File: src/rtl/if_prefetch_stage_if.sv
// Bundle of pipeline-control, instruction-memory and IF/ID signals of the fetch stage.
// Latency: none (wires only).
// Backpressure: carried by hold_id (ID side) and the req/ready pair (memory side).
//
// master : fetch stage side (drives mem_req/mem_addr and the IF/ID outputs)
// slave  : environment side (pipeline control, instruction memory, ID stage)
interface if_prefetch_stage_if #(
    parameter int unsigned ADDR_W = 32,
    parameter int unsigned DATA_W = 32,
    parameter int unsigned DEPTH  = 4
);
    localparam int unsigned LVL_W = $clog2(DEPTH + 1);

    // pipeline control
    logic              redirect;
    logic [ADDR_W-1:0] redirect_target;
    logic              if_flush;
    logic              hold_id;
    // instruction memory port
    logic              mem_req;
    logic [ADDR_W-1:0] mem_addr;
    logic [DATA_W-1:0] mem_rdata;
    logic              mem_ready;
    // IF/ID register and queue status
    logic [ADDR_W-1:0] id_pc;
    logic [DATA_W-1:0] id_instr;
    logic              id_valid;
    logic [LVL_W-1:0]  fifo_level;

    modport master (
        input  redirect, redirect_target, if_flush, hold_id, mem_rdata, mem_ready,
        output mem_req, mem_addr, id_pc, id_instr, id_valid, fifo_level
    );

    modport slave (
        output redirect, redirect_target, if_flush, hold_id, mem_rdata, mem_ready,
        input  mem_req, mem_addr, id_pc, id_instr, id_valid, fifo_level
    );
endinterface

File: src/rtl/if_prefetch_stage.sv
// Instruction fetch with a DEPTH-entry prefetch queue decoupling memory reads from ID stalls.
// Latency: mem_ready sampled at edge N queues the word at N; it reaches IF/ID at N+1 (no bypass).
// Backpressure: hold_id freezes IF/ID and stops pops; new reads are only issued while a slot is free.
//
// Ports: clk (rising edge), rst (async, active-high), bus = master side of if_prefetch_stage_if:
//   redirect/redirect_target, if_flush, hold_id in; mem_req/mem_addr out, mem_rdata/mem_ready in;
//   id_pc (fetch PC + 4), id_instr, id_valid, fifo_level out.
module if_prefetch_stage #(
    parameter int unsigned       ADDR_W    = 32,
    parameter int unsigned       DATA_W    = 32,
    parameter int unsigned       DEPTH     = 4,
    parameter logic [ADDR_W-1:0] RESET_PC  = '0,
    parameter logic [DATA_W-1:0] NOP_INSTR = DATA_W'(32'h5400_0000)
) (
    input  logic clk,
    input  logic rst,
    if_prefetch_stage_if.master bus
);
    localparam int unsigned      LVL_W   = $clog2(DEPTH + 1);
    localparam int unsigned      PTR_W   = $clog2(DEPTH);
    localparam logic [LVL_W-1:0] DEPTH_L = LVL_W'(DEPTH);

    typedef enum logic [1:0] {
        ST_REQ  = 2'd0,   // may issue a read when a queue slot is free
        ST_WAIT = 2'd1,   // read outstanding, data will be queued
        ST_DROP = 2'd2    // read outstanding but cancelled by a redirect
    } state_t;

    state_t            state_q, state_n;
    logic [ADDR_W-1:0] fetch_pc_q, fetch_pc_n;
    logic              mem_req_q, mem_req_n;
    logic [ADDR_W-1:0] mem_addr_q, mem_addr_n;
    logic              push;

    // queue storage and bookkeeping
    logic [ADDR_W-1:0] q_pc4   [DEPTH];
    logic [DATA_W-1:0] q_instr [DEPTH];
    logic              q_vld   [DEPTH];
    logic [PTR_W-1:0]  wr_ptr_q, rd_ptr_q;
    logic [LVL_W-1:0]  level_q;
    logic              pop;

    // IF/ID register
    logic [ADDR_W-1:0] id_pc_q;
    logic [DATA_W-1:0] id_instr_q;
    logic              id_valid_q;

    // ---------------------------------------------------------------- fetch FSM
    always_ff @(posedge clk or posedge rst) begin
        if (rst) begin
            state_q    <= ST_REQ;
            fetch_pc_q <= RESET_PC;
            mem_req_q  <= 1'b0;
            mem_addr_q <= RESET_PC;
        end else begin
            state_q    <= state_n;
            fetch_pc_q <= fetch_pc_n;
            mem_req_q  <= mem_req_n;
            mem_addr_q <= mem_addr_n;
        end
    end

    always_comb begin
        state_n    = state_q;
        fetch_pc_n = fetch_pc_q;
        mem_req_n  = 1'b0;
        mem_addr_n = mem_addr_q;   // address stays put until the next request
        push       = 1'b0;

        case (state_q)
            ST_REQ: begin
                // The level test uses the current occupancy, so a granted slot can
                // only grow (pops, flushes) before the data arrives: no overflow.
                if (bus.redirect) begin
                    fetch_pc_n = bus.redirect_target;
                end else if (level_q < DEPTH_L) begin
                    mem_req_n  = 1'b1;
                    mem_addr_n = fetch_pc_q;
                    state_n    = ST_WAIT;
                end
            end
            ST_WAIT: begin
                if (bus.redirect) begin
                    fetch_pc_n = bus.redirect_target;
                    // data arriving together with the redirect is simply not queued
                    state_n    = bus.mem_ready ? ST_REQ : ST_DROP;
                end else if (bus.mem_ready) begin
                    push       = 1'b1;
                    fetch_pc_n = fetch_pc_q + ADDR_W'(4);
                    state_n    = ST_REQ;
                end
            end
            ST_DROP: begin
                if (bus.redirect) begin
                    fetch_pc_n = bus.redirect_target;
                end
                // the cancelled read completes here; a coincident redirect has
                // already updated fetch_pc, so nothing else is outstanding
                if (bus.mem_ready) begin
                    state_n = ST_REQ;
                end
            end
            default: begin
                state_n = ST_REQ;
            end
        endcase
    end

    // ---------------------------------------------------------------- prefetch queue
    // A redirect empties the queue and blocks the pop in the same edge.
    assign pop = !bus.redirect && !bus.if_flush && !bus.hold_id && (level_q != '0);

    always_ff @(posedge clk) begin
        if (push) begin
            q_pc4[wr_ptr_q]   <= fetch_pc_q + ADDR_W'(4);
            // an all-zero word is replaced by a NOP and marked as not-from-memory
            q_instr[wr_ptr_q] <= (bus.mem_rdata == '0) ? NOP_INSTR : bus.mem_rdata;
            q_vld[wr_ptr_q]   <= (bus.mem_rdata != '0);
        end
    end

    always_ff @(posedge clk or posedge rst) begin
        if (rst) begin
            wr_ptr_q <= '0;
            rd_ptr_q <= '0;
            level_q  <= '0;
        end else if (bus.redirect) begin
            wr_ptr_q <= '0;
            rd_ptr_q <= '0;
            level_q  <= '0;
        end else begin
            if (push) begin
                wr_ptr_q <= wr_ptr_q + PTR_W'(1);
            end
            if (pop) begin
                rd_ptr_q <= rd_ptr_q + PTR_W'(1);
            end
            case ({push, pop})
                2'b10:   level_q <= level_q + LVL_W'(1);
                2'b01:   level_q <= level_q - LVL_W'(1);
                default: level_q <= level_q;
            endcase
        end
    end

    // ---------------------------------------------------------------- IF/ID register
    always_ff @(posedge clk or posedge rst) begin
        if (rst) begin
            id_pc_q    <= '0;
            id_instr_q <= NOP_INSTR;
            id_valid_q <= 1'b0;
        end else if (bus.if_flush) begin
            // flush wins over hold; the PC is left as is
            id_instr_q <= NOP_INSTR;
            id_valid_q <= 1'b0;
        end else if (bus.hold_id) begin
            id_pc_q    <= id_pc_q;
        end else if (pop) begin
            id_pc_q    <= q_pc4[rd_ptr_q];
            id_instr_q <= q_instr[rd_ptr_q];
            id_valid_q <= q_vld[rd_ptr_q];
        end else begin
            // nothing usable (empty queue or redirect edge): bubble
            id_instr_q <= NOP_INSTR;
            id_valid_q <= 1'b0;
        end
    end

    assign bus.mem_req    = mem_req_q;
    assign bus.mem_addr   = mem_addr_q;
    assign bus.id_pc      = id_pc_q;
    assign bus.id_instr   = id_instr_q;
    assign bus.id_valid   = id_valid_q;
    assign bus.fifo_level = level_q;

endmodule

File: src/flat_wrapper.sv
// flat-port wrapper written by rule: the top's interface ports become plain ports
module if_prefetch_stage_flat 
#(
    parameter int unsigned       ADDR_W    = 32,
    parameter int unsigned       DATA_W    = 32,
    parameter int unsigned       DEPTH     = 4,
    parameter logic [ADDR_W-1:0] RESET_PC  = '0,
    parameter logic [DATA_W-1:0] NOP_INSTR = DATA_W'(32'h5400_0000)
)
  (clk, rst, bus_redirect, bus_redirect_target, bus_if_flush, bus_hold_id, bus_mem_rdata, bus_mem_ready, bus_mem_req, bus_mem_addr, bus_id_pc, bus_id_instr, bus_id_valid, bus_fifo_level);
  if_prefetch_stage_if #(.ADDR_W(ADDR_W), .DATA_W(DATA_W), .DEPTH(DEPTH)) bus_i ();
  input  logic clk;
  input  logic rst;
  input wire logic [$bits(bus_i.redirect)-1:0] bus_redirect;
  input wire logic [$bits(bus_i.redirect_target)-1:0] bus_redirect_target;
  input wire logic [$bits(bus_i.if_flush)-1:0] bus_if_flush;
  input wire logic [$bits(bus_i.hold_id)-1:0] bus_hold_id;
  input wire logic [$bits(bus_i.mem_rdata)-1:0] bus_mem_rdata;
  input wire logic [$bits(bus_i.mem_ready)-1:0] bus_mem_ready;
  output wire logic [$bits(bus_i.mem_req)-1:0] bus_mem_req;
  output wire logic [$bits(bus_i.mem_addr)-1:0] bus_mem_addr;
  output wire logic [$bits(bus_i.id_pc)-1:0] bus_id_pc;
  output wire logic [$bits(bus_i.id_instr)-1:0] bus_id_instr;
  output wire logic [$bits(bus_i.id_valid)-1:0] bus_id_valid;
  output wire logic [$bits(bus_i.fifo_level)-1:0] bus_fifo_level;
  assign bus_i.redirect = bus_redirect;
  assign bus_i.redirect_target = bus_redirect_target;
  assign bus_i.if_flush = bus_if_flush;
  assign bus_i.hold_id = bus_hold_id;
  assign bus_i.mem_rdata = bus_mem_rdata;
  assign bus_i.mem_ready = bus_mem_ready;
  assign bus_mem_req = bus_i.mem_req;
  assign bus_mem_addr = bus_i.mem_addr;
  assign bus_id_pc = bus_i.id_pc;
  assign bus_id_instr = bus_i.id_instr;
  assign bus_id_valid = bus_i.id_valid;
  assign bus_fifo_level = bus_i.fifo_level;
  if_prefetch_stage #(.ADDR_W(ADDR_W), .DATA_W(DATA_W), .DEPTH(DEPTH), .RESET_PC(RESET_PC), .NOP_INSTR(NOP_INSTR)) u_core (.clk(clk), .rst(rst), .bus(bus_i));
endmodule
File: config.mk
export PLATFORM = ihp-sg13g2
export DESIGN_NAME = if_prefetch_stage_flat
export DESIGN_NICKNAME = d
export VERILOG_FILES = /design/src/rtl/if_prefetch_stage_if.sv /design/src/rtl/if_prefetch_stage.sv /design/src/flat_wrapper.sv
export SDC_FILE = /design/constraint.sdc
export NUM_CORES = 1
export LEC_CHECK = 0
export BUFFER_PORTS_ARGS = -buffer_cell sg13g2_buf_2
export CAP_MARGIN = 10
export CORE_MARGIN = 24
export CORE_UTILIZATION = 55
export CTS_BUF_LIST = sg13g2_buf_8
export CTS_CLUSTER_DIAMETER = 200
export CTS_CLUSTER_SIZE = 7
export DETAILED_ROUTE_END_ITERATION = 10
export GPL_TIMING_DRIVEN = 0
export PLACE_DENSITY = 0.85
export SLEW_MARGIN = 0
export SYNTH_ARGS = -nofsm -noshare
export SYNTH_HDL_FRONTEND = slang
export SYNTH_SLANG_ARGS = --single-unit
export TNS_END_PERCENT = 1
File: constraint.sdc
create_clock -name clk -period 3.62 [get_ports clk]
set_clock_uncertainty 0.1 [all_clocks]
set_input_delay 0.362 -clock clk [delete_from_list [all_inputs] [get_ports clk]]
set_output_delay 0.362 -clock clk [all_outputs]
set_load 0.01 [all_outputs]
==> results.py, run 1 <==
metrics = {
    "clock_tree": {
        "cts_sinks": 399,
        "cts_hold_buffers": 0,
        "cts_root_buffer": "buf_8",
        "cts_setup_buffers": 0,
        "numCtsBuffers": 74,
        "clockBufferDepth": 3,
        "path_clk_slew_ns": 0.03,
        "cts_resized": 0,
        "cts_tree": "built",
        "cts.htree.levels": 4,
        "clk_latency_ns": 0.34,
    },
    "yosys": {
        "synth_mux_area_share_pct": 18.7,
        "avgSynthCellArea_um2": 22.9,
        "yosys_warnings": 1,
        "synth_seq_cells": 399,
        "yosys.cell_count.top_type": "dfrbpq_1",
        "synth_top_flop_cell": "dfrbpq_1",
        "synth_cell_types": 32,
        "syn_inst": 1429,
        "synth_common_cells": "dfrbpq_1, mux2_1, nand2_1",
        "ys_top_cells_by_area": "dfrbpq_1, mux2_1, mux4_1, o21ai_1, nand2_1",
        "synth_seq_area_share_pct": 59.8,
        "synth_compound_area_share_pct": 6.41,
        "synth_comb_area_leader": "multiplexers",
        "syn_area_mm2": 0.0327,
        "synth_xor_area_share_pct": 1.51,
        "synth_top_area_share_pct": 59.8,
        "synthSimpleGateAreaFrac_pct": 8.74,
        "synth.largest_area_cell": "dfrbpq_1",
    },
    "cells_and_area": {
        "layout-drive-gt1-share_pct": 14.7,
        "n_fill_cell": 2522,
        "insertedDiodeCount": 0,
        "design_area_mm2": 0.0388,
        "final_nets": 2116,
        "final_cells": 2051,
        "area_growth_pct": 18.8,
    },
    "setup_path": {
        "critPathTopFamily": "buffers and inverters",
        "reg2reg_from": "u_core.state_q[0]",
        "cp.arrival_ns": 2.29,
        "worstSetupPathType": "flop to flop",
        "cp_cell_sequence": "buf_2 -> inv_1 -> nor4_2 -> nand3b_1 -> buf_2 -> buf_1 -> buf_2 -> buf_1 -> buf_2 -> buf_1 -> o21ai_1",
        "start_kind": "flop",
        "cp_slowest_cell": "nor4_2",
        "cp.required_ns": 3.71,
        "crit_path_end_kind": "flop",
        "critPathBufInv": 8,
        "max_stage_delay_ns": 0.27,
        "crit_top_cell": "buf_2",
        "cp_max_fo": 8,
        "r2r_slack_ns": 1.42,
        "r2r_cells": 11,
        "timing.rr.end": "u_core.q_pc4[1][30]",
    },
    "hold_path": {
        "min-delay-start": "bus_redirect_target[2]",
        "min_path_cells": 3,
        "whs_endpoint": "u_core.fetch_pc_q[2]",
        "hp-class": "input port to flop",
    },
    "global_route": {
        "grtUsageTotal_pct": 10.7,
        "antenna_found_initial": 0,
        "grt_pass1_wl_um": 105000,
        "grt.overflow.total": 0,
        "grt_pass1_vias": 13579,
        "grt_max_degree": 17,
    },
    "placement": {
        "place.gp.congestion": 0.533,
        "io_buffers": 169,
        "placedCellCount": 1970,
        "place_hpwl_um": 54800,
        "place_area_mm2": 0.0369,
    },
    "power_and_ir_drop": {
        "p_leak_nw": 1470,
        "p_per_area_mw_per_mm2": 330,
        "vdd_drop_max_mv": 3.32,
        "power_w": 0.0128,
    },
    "run_status": {
        "violations": "fanout limit",
        "status": "complete, but fails checks",
    },
    "timing": {
        "period_needed_ns": 2.20,
        "post-route-period-util_pct": 60.9,
        "worst_slew_pin_slew_ns": 0.451,
        "drv_slew": 0,
        "max_freq_mhz": 454,
        "grt_setup_unrepaired": "no",
        "relSlewSlack_pct": 82.0,
        "drv_fanout": 1,
        "setup_tns_ns": 0,
        "setup_viol": 0,
        "finalHoldViolCount": 0,
    },
    "drt": {
        "drt-metal2-wl_um": 36800,
        "wire_per_inst_um": 34.5,
        "postRouteAntennaNets": 0,
        "routed_via_density": 6.41,
        "drtPass1Iterations": 5,
        "finalWirelength_um": 70900,
        "dr_wl_metal4_um": 2630,
        "drt_iter0_drc": 796,
        "drc": 0,
        "num_vias": 13144,
        "dr_wl_metal3_um": 31500,
    },
    "die": {
        "core_mm2": 0.0580,
        "tapCellCount": 0,
        "die_w_um": 292,
        "start_util_pct": 56.4,
        "die-area_mm2": 0.0851,
        "fp-row-count": 63,
        "io-pin-count": 171,
        "dieHeight_um": 292,
    },
    "flow_run": {
        "cap_viol_max_count": 0,
    },
}
-- flip-flops by register name, indices dropped and copies added, names as in the netlist --
name	cells
u_core.bus.id_instr	32
u_core.state_q	2
u_core.bus.id_pc	32
u_core.bus.mem_req	1
u_core.rd_ptr_q	2
u_core.bus.fifo_level	3
u_core.q_vld	4
u_core.wr_ptr_q	2
u_core.q_instr	128
u_core.fetch_pc_q	32
u_core.q_pc4	128
u_core.bus.id_valid	1
u_core.bus.mem_addr	32
-- layout by cell type, fill, tap and decap left out, drive strengths merged --
cell type	count
a22oi	40
mux2	201
a221oi	4
nand3	35
nand4	17
a21o	4
xor2	12
buf	497
xnor2	22
nand2b	6
and2	6
tiehi	260
nand3b	10
o21ai	161
or3	1
and3	4
mux4	65
and4	6
nor2b	5
or4	5
or2	1
inv	50
nor3	15
nand2	172
dfrbpq	399
nor4	21
nor2	22
a21oi	10
-- power breakdown --
part           total (W)  internal, W  switching [W]
clock            0.00280      0.00164        0.00116
sequential       0.00790      0.00749       0.000405
combinational    0.00209      0.00110       0.000993
-- cell type report --
cell class | instances | area (um2) | share of cell area [%]
Sequential cell | 399 | 19500 | 50.4
Multi-Input combinational cell | 845 | 11600 | 29.8
Timing Repair Buffer | 282 | 2350 | 6.06
Clock buffer | 81 | 1910 | 4.92
Tie cell | 260 | 1890 | 4.86
Buffer | 134 | 1280 | 3.29
Inverter | 50 | 272 | 0.701
-- worst max path at each step --
stage	startpoint	cells past startpoint	endpoint
after floorplan	rst	1	u_core.bus.fifo_level[0]
after global placement	rst	2	u_core.fetch_pc_q[11]
after detailed placement	bus_redirect	9	u_core.bus.id_pc[16]
after CTS	u_core.state_q[0]	11	u_core.q_pc4[1][30]
after global routing	u_core.state_q[0]	11	u_core.q_pc4[1][30]
final	u_core.state_q[0]	11	u_core.q_pc4[1][30]
-- stage by stage --
step / utilization, % / hold slack, ns / worst slack (ns)
after floorplan: - / 0.162 / 0.578
after global placement: 62.3 / 0.170 / -0.628
after detailed placement: 63.7 / 0.177 / 1.17
after CTS: 67.0 / 0.0675 / 1.45
after global routing: 67.0 / 0.0555 / 1.30
final: 67.0 / 0.0891 / 1.42
-- logic make-up after synthesis --
| family | count (synthesis) |
|---|---|
| buffers and inverters | 184 |
| other | 1 |
| AND/OR/NAND/NOR | 326 |
| multiplexers | 266 |
| flip-flops | 399 |
| XOR/XNOR | 34 |
| AO/OA/AOI/OAI | 219 |
-- per-layer routing --
metal	global-route usage, %	part of all wire [%]	vias to the layer above
Metal5	0	0	-
Metal4	0.318	3.7	0
Metal3	16.9	44	403
Metal2	26.6	52	6290
Metal1	-	-	6451
-- tightest hold or removal path, cell delays in order --
cell	delay, ns
buf_2	0.06
nand3_1	0.03
nand2_1	0.04
Note: power is estimated with default switching activity, not from simulation.
==> run 2: changes to the inputs <==
==> constraint.sdc (replaced) <==
create_clock -name clk -period 2.3 [get_ports clk]
set_clock_uncertainty 0.1 [all_clocks]
set_input_delay 0.23 -clock clk [delete_from_list [all_inputs] [get_ports clk]]
set_output_delay 0.23 -clock clk [all_outputs]
set_load 0.01 [all_outputs]
==> run 2 against run 1 <==
  * The run still ends with fanout limit unresolved
  * Cell count up 1.3%
  * Sequential share of layout area fell by 0.54 points
  * Total power up 58%
  * Combinational power is 58% higher
  * Hold slack got worse by 0.054 ns
  * Clock power rose by 58%
  * Largest cell class unchanged
  * Highest routed layer is now Metal5
==> results.py, run 2 (synthesized netlist as in run 1, its figures left out) <==
metrics = {
    "setup_path": {
        "reg2reg_from": "u_core.rd_ptr_q[0]",
        "cp_cell_sequence": "buf_1 -> buf_2 -> buf_1 -> buf_1 -> buf_1 -> mux4_1 -> mux2_1",
        "cp_max_fo": 8,
        "cp_slowest_cell": "buf_1",
        "max_stage_delay_ns": 0.41,
        "startpoint": "u_core.rd_ptr_q[0]",
        "crit_top_cell": "buf_1",
        "crit_path_end_kind": "flop",
        "cp.arrival_ns": 2.25,
        "r2r_slack_ns": 0.15,
        "cp.required_ns": 2.41,
        "worstSetupPathType": "flop to flop",
        "start_kind": "flop",
    },
    "flow_run": {
        "cap_viol_max_count": 0,
    },
    "power_and_ir_drop": {
        "internal-power_w": 0.0161,
        "p_sw_share_pct": 20.0,
        "p_comb_share_pct": 16.4,
        "clockPowerShare_pct": 22.0,
        "p_leak_nw": 1450,
        "vdd_drop_max_mv": 9.63,
        "p_per_area_mw_per_mm2": 514,
        "p_seq_share_pct": 61.6,
        "power.switching_w": 0.00402,
    },
    "cells_and_area": {
        "utilization_pct": 67.7,
        "design_area_mm2": 0.0392,
        "n_fill_cell": 2505,
        "layout-drive-gt1-share_pct": 14.6,
        "final_cell_mix": "dfrbpq_1, tiehi, buf_1, mux2_1, buf_2",
        "final_common_cell": "dfrbpq_1",
        "insertedDiodeCount": 0,
        "top_regs": "u_core.q_instr: 128 flops, u_core.q_pc4: 128 flops",
        "final_nets": 2142,
        "area_growth_pct": 20.1,
    },
    "die": {
        "dieHeight_um": 292,
        "fp-row-count": 63,
        "core_mm2": 0.0580,
        "io-pin-count": 171,
        "tapCellCount": 0,
        "die-area_mm2": 0.0851,
        "die_w_um": 292,
        "start_util_pct": 56.4,
    },
    "hold_path": {
        "hp-class": "input port to flop",
        "min-delay-start": "bus_mem_rdata[24]",
    },
    "clock_tree": {
        "cts_setup_buffers": 0,
        "clk_latency_ns": 0.33,
        "numCtsBuffers": 74,
        "cts_sinks": 399,
        "path_clk_slew_ns": 0.03,
        "clockBufferDepth": 3,
        "cts_tree": "built",
        "cts_root_buffer": "buf_8",
        "cts.htree.levels": 4,
    },
    "drt": {
        "wire_per_inst_um": 33.8,
        "routed_via_density": 6.31,
        "drc": 0,
        "drt_iter0_drc": 802,
        "num_vias": 13098,
        "postRouteAntennaNets": 0,
        "finalWirelength_um": 70200,
        "drtPass1Iterations": 4,
    },
    "timing": {
        "relSlewSlack_pct": 82.1,
        "drv_slew": 0,
        "max_freq_mhz": 466,
        "post-route-period-util_pct": 93.4,
        "finalHoldViolCount": 0,
        "worst_slew_pin_slew_ns": 0.448,
        "setup_viol": 0,
        "grt_setup_unrepaired": "no",
        "period_needed_ns": 2.15,
        "drv_fanout": 1,
    },
    "global_route": {
        "grt_pass1_vias": 13625,
        "grt_max_degree": 17,
        "grt.overflow.total": 0,
        "antenna_found_initial": 0,
        "grtUsageTotal_pct": 10.6,
        "grt_pass1_wl_um": 104000,
    },
    "run_status": {
        "violations": "fanout limit",
        "status": "complete, but fails checks",
    },
    "placement": {
        "place_hpwl_um": 53700,
        "place_area_mm2": 0.0369,
        "io_buffers": 169,
        "place.gp.congestion": 0.539,
    },
}
run 2: per-stage QoR:
stage	instances	hold slack [ns]	TNS, ns	setup WS (ns)	total power [W]
after floorplan	1688	0.162	0	0.550	0.0144
after global placement	1857	0.171	-7.87	-0.136	0.0155
after detailed placement	1971	0.178	0	0.0361	0.0157
after CTS	2075	0.00195	0	0.128	0.0201
after global routing	2077	0.00226	0	0.0603	0.0208
final	2077	0.0348	0	0.152	0.0202
run 2: power by group through the flow:
stage | Combinational, W | Sequential [W] | Clock, W
finish | 0.00331 | 0.0124 | 0.00443
global route | 0.00358 | 0.0125 | 0.00467
CTS | 0.00331 | 0.0124 | 0.00441
detailed placement | 0.00325 | 0.0125 | 0
global placement | 0.00309 | 0.0124 | 0
floorplan | 0.00203 | 0.0124 | 0
run 2: area by class of cell:
| class | count | area, um2 | area share (%) |
|---|---|---|---|
| flip-flops and latches | 399 | 19500 | 49.8 |
| tie cells | 260 | 1890 | 4.81 |
| repair buffers | 308 | 2770 | 7.06 |
| plain buffers | 134 | 1280 | 3.25 |
| multi-input cells | 845 | 11600 | 29.5 |
| clock buffers | 81 | 1910 | 4.87 |
| inverters | 50 | 274 | 0.698 |
run 2: per-layer routing:
metal   track usage (%)  share of wire, %  up-vias  wire [um]
Metal2             26.2                52     6228      36800
Metal3             16.7                44      369      30800
Metal1                -                 -     6497          -
Metal5                0             0.026        -         18
Metal4            0.434               3.7        4       2620
run 2: what timing repair did:
| item | CTS | global route |
|---|---|---|
| hold buffers | 23 | 2 |
| resized for setup | 0 | 1 |
| endpoints found under the setup margin | 0 | 2 |
| hold endpoints to repair | 44 | 2 |
run 2: path summary, 6_finish.rpt:
check                                         to  depth (start not counted)
setup / recovery             u_core.bus.id_pc[7]                          7
hold / removal             u_core.q_instr[0][24]                          2
setup reg to reg             u_core.bus.id_pc[7]                          7
hold reg to reg               u_core.q_pc4[3][3]                          2
max in group asynchronous   u_core.bus.id_pc[16]                          6
min in group asynchronous  u_core.fetch_pc_q[23]                          4
run 2: critical path: cells and delay by family, from the launching register on:
kind                   cells  cell delay (ns)
buffers and inverters      5             1.28
flip-flops                 1             0.17
multiplexers               2             0.49
==> run 3: changes to the inputs <==
--- a/config.mk
+++ b/config.mk
@@ -8,13 +8,13 @@
 export BUFFER_PORTS_ARGS = -buffer_cell sg13g2_buf_2
 export CAP_MARGIN = 10
 export CORE_MARGIN = 24
-export CORE_UTILIZATION = 55
+export CORE_UTILIZATION = 54
 export CTS_BUF_LIST = sg13g2_buf_8
 export CTS_CLUSTER_DIAMETER = 200
 export CTS_CLUSTER_SIZE = 7
 export DETAILED_ROUTE_END_ITERATION = 10
 export GPL_TIMING_DRIVEN = 0
-export PLACE_DENSITY = 0.85
+export PLACE_DENSITY = 0.87
 export SLEW_MARGIN = 0
 export SYNTH_ARGS = -nofsm -noshare
 export SYNTH_HDL_FRONTEND = slang
==> constraint.sdc (replaced) <==
create_clock -name clk -period 1.74 [get_ports clk]
set_clock_uncertainty 0.1 [all_clocks]
set_input_delay 0.174 -clock clk [delete_from_list [all_inputs] [get_ports clk]]
set_output_delay 0.174 -clock clk [all_outputs]
set_load 0.01 [all_outputs]
==> run 3 against run 2 <==
  * Total power rose by 33%
  * Hold slack barely moved
  * Combinational power rose by 38%
  * Register-to-register slack got worse by 0.096 ns
  * First-iteration DRC count rose by 26%
  * Largest power group unchanged
  * Routed wire length rose by 8.1%
  * Non-clock buffer count rose by 50
  * Critical endpoint is now u_core.q_pc4[2][28]
  * Clock power rose by 32%
  * Sequential share of layout area fell by 1.2 points
  * Sequential cell count did not move
  * The run still ends with fanout limit unresolved
  * Cell area rose by 2.4%
==> results.py, run 3 (synthesized netlist as in run 1, its figures left out) <==
metrics = {
    "timing": {
        "holdWs_ns": 0.0350,
        "period_needed_ns": 1.68,
        "drv_fanout": 1,
        "max_freq_mhz": 594,
        "grt_setup_unrepaired": "yes",
        "setup_viol": 0,
        "relSlewSlack_pct": 81.1,
        "post-route-period-util_pct": 96.7,
        "drv_slew": 0,
        "setup_tns_ns": 0,
        "worst_slew_pin_slew_ns": 0.474,
        "finalHoldViolCount": 0,
    },
    "cells_and_area": {
        "layout-drive-gt1-share_pct": 16.9,
        "insertedDiodeCount": 0,
        "final_cell_mix": "dfrbpq_1, tiehi, buf_2",
        "design_area_mm2": 0.0402,
        "final_common_cell": "dfrbpq_1",
        "top_regs": "u_core.q_instr: 128 flops, u_core.q_pc4: 128 flops",
        "final_nets": 2192,
        "area_growth_pct": 23.0,
    },
    "global_route": {
        "antenna_found_initial": 0,
        "grt_max_degree": 17,
        "grtUsageTotal_pct": 11.3,
        "grt.overflow.total": 0,
        "grt_pass1_vias": 14087,
        "grt_pass1_wl_um": 111000,
    },
    "drt": {
        "finalWirelength_um": 75800,
        "drt_iter0_drc": 1011,
        "wire_per_inst_um": 35.7,
        "num_vias": 13938,
        "drt-metal2-wl_um": 38900,
        "dr_wl_metal3_um": 31600,
        "routed_via_density": 6.55,
        "dr_wl_metal4_um": 5130,
        "drc": 0,
        "postRouteAntennaNets": 0,
        "drtPass1Iterations": 6,
    },
    "setup_path": {
        "crit_path_end_kind": "flop",
        "timing.rr.end": "u_core.q_pc4[2][28]",
        "r2r_slack_ns": 0.06,
        "reg2reg_from": "u_core.fetch_pc_q[14]",
        "worstSetupPathType": "flop to flop",
        "r2r_cells": 8,
        "start_kind": "flop",
        "cp_max_fo": 6,
        "cp.required_ns": 1.85,
        "cp.arrival_ns": 1.79,
    },
    "hold_path": {
        "min_path_cells": 4,
        "whs_endpoint": "u_core.fetch_pc_q[21]",
        "min-delay-start": "bus_redirect_target[21]",
        "hp-class": "input port to flop",
    },
    "clock_tree": {
        "numCtsBuffers": 74,
        "cts_tree": "built",
        "cts_root_buffer": "buf_8",
        "path_clk_slew_ns": 0.03,
        "cts.htree.levels": 4,
        "cts_sinks": 399,
        "clk_latency_ns": 0.34,
        "clockBufferDepth": 3,
    },
    "die": {
        "fp-row-count": 64,
        "die_w_um": 294,
        "tapCellCount": 0,
        "core_mm2": 0.0595,
        "io-pin-count": 171,
        "die-area_mm2": 0.0864,
        "start_util_pct": 54.9,
        "dieHeight_um": 294,
    },
    "placement": {
        "io_buffers": 169,
        "place.gp.congestion": 0.525,
        "place_area_mm2": 0.0369,
        "place_hpwl_um": 55400,
    },
    "power_and_ir_drop": {
        "p_leak_nw": 1510,
        "p_per_area_mw_per_mm2": 668,
        "vdd_drop_max_mv": 13.0,
        "power_w": 0.0269,
    },
    "run_status": {
        "violations": "fanout limit",
        "status": "complete, but fails checks",
    },
    "flow_run": {
        "cap_viol_max_count": 0,
    },
}
[run 3: cell type report]
class                           count  area [um2]
Fill cell                        2517       19300
Sequential cell                   399       19600
Multi-Input combinational cell    845       11600
Inverter                           50         274
Buffer                            134        1320
Clock buffer                       81        1910
Timing Repair Buffer              358        3650
Tie cell                          260        1890
[run 3: routing by layer]
metal	global-route usage (%)	part of all wire, %	up-vias
Metal1	-	-	6599
Metal2	29.0	51	6629
Metal3	16.8	42	690
Metal4	0.738	6.8	20
Metal5	0.0320	0.19	-
[run 3: worst max-delay path, cell delays in order, from the launching register on]
cell      delay [ns]
dfrbpq_2        0.19
buf_8           0.08
and3_1          0.14
buf_8           0.09
nand4_1         0.28
nor4_2          0.26
xor2_1          0.17
buf_2           0.12
mux2_1          0.10
[run 3: report_power, final]
group	switching (W)	internal, W
clock	0.00243	0.00342
sequential	0.000854	0.0156
combinational	0.00216	0.00240
[run 3: how the worst max path moves through the flow]
stage | slack (ns) | start | cells past startpoint | end
4_1_cts | -0.006 | u_core.fetch_pc_q[14] | 7 | u_core.q_pc4[3][31]
3_5_place_dp | -0.60 | bus_redirect | 9 | u_core.bus.id_pc[2]
5_1_grt | -0.03 | u_core.fetch_pc_q[3] | 11 | u_core.q_pc4[0][22]
3_3_place_gp | -0.61 | rst | 2 | u_core.bus.mem_addr[11]
6_report | 0.06 | u_core.fetch_pc_q[14] | 8 | u_core.q_pc4[2][28]
2_1_floorplan | 0.05 | rst | 1 | u_core.bus.fifo_level[0]
[run 3: stage by stage]
step,setup WS (ns),util (%),std cells
global route,-0.0335,67.6,2127
CTS,-0.00648,67.2,2118
finish,0.0568,67.6,2127
floorplan,0.0457,-,1688
detailed placement,-0.602,62.1,1971
global placement,-0.606,60.7,1857
[run 3: repair_timing]
| action | in CTS | in global routing |
|---|---|---|
| setup buffers | 7 | 9 |
| hold buffers | 59 | 0 |
| gates resized for setup | 36 | 33 |
| pin swaps | 11 | 19 |
| hold endpoints to repair | 146 | 0 |
| endpoints found under the setup margin | 192 | 163 |
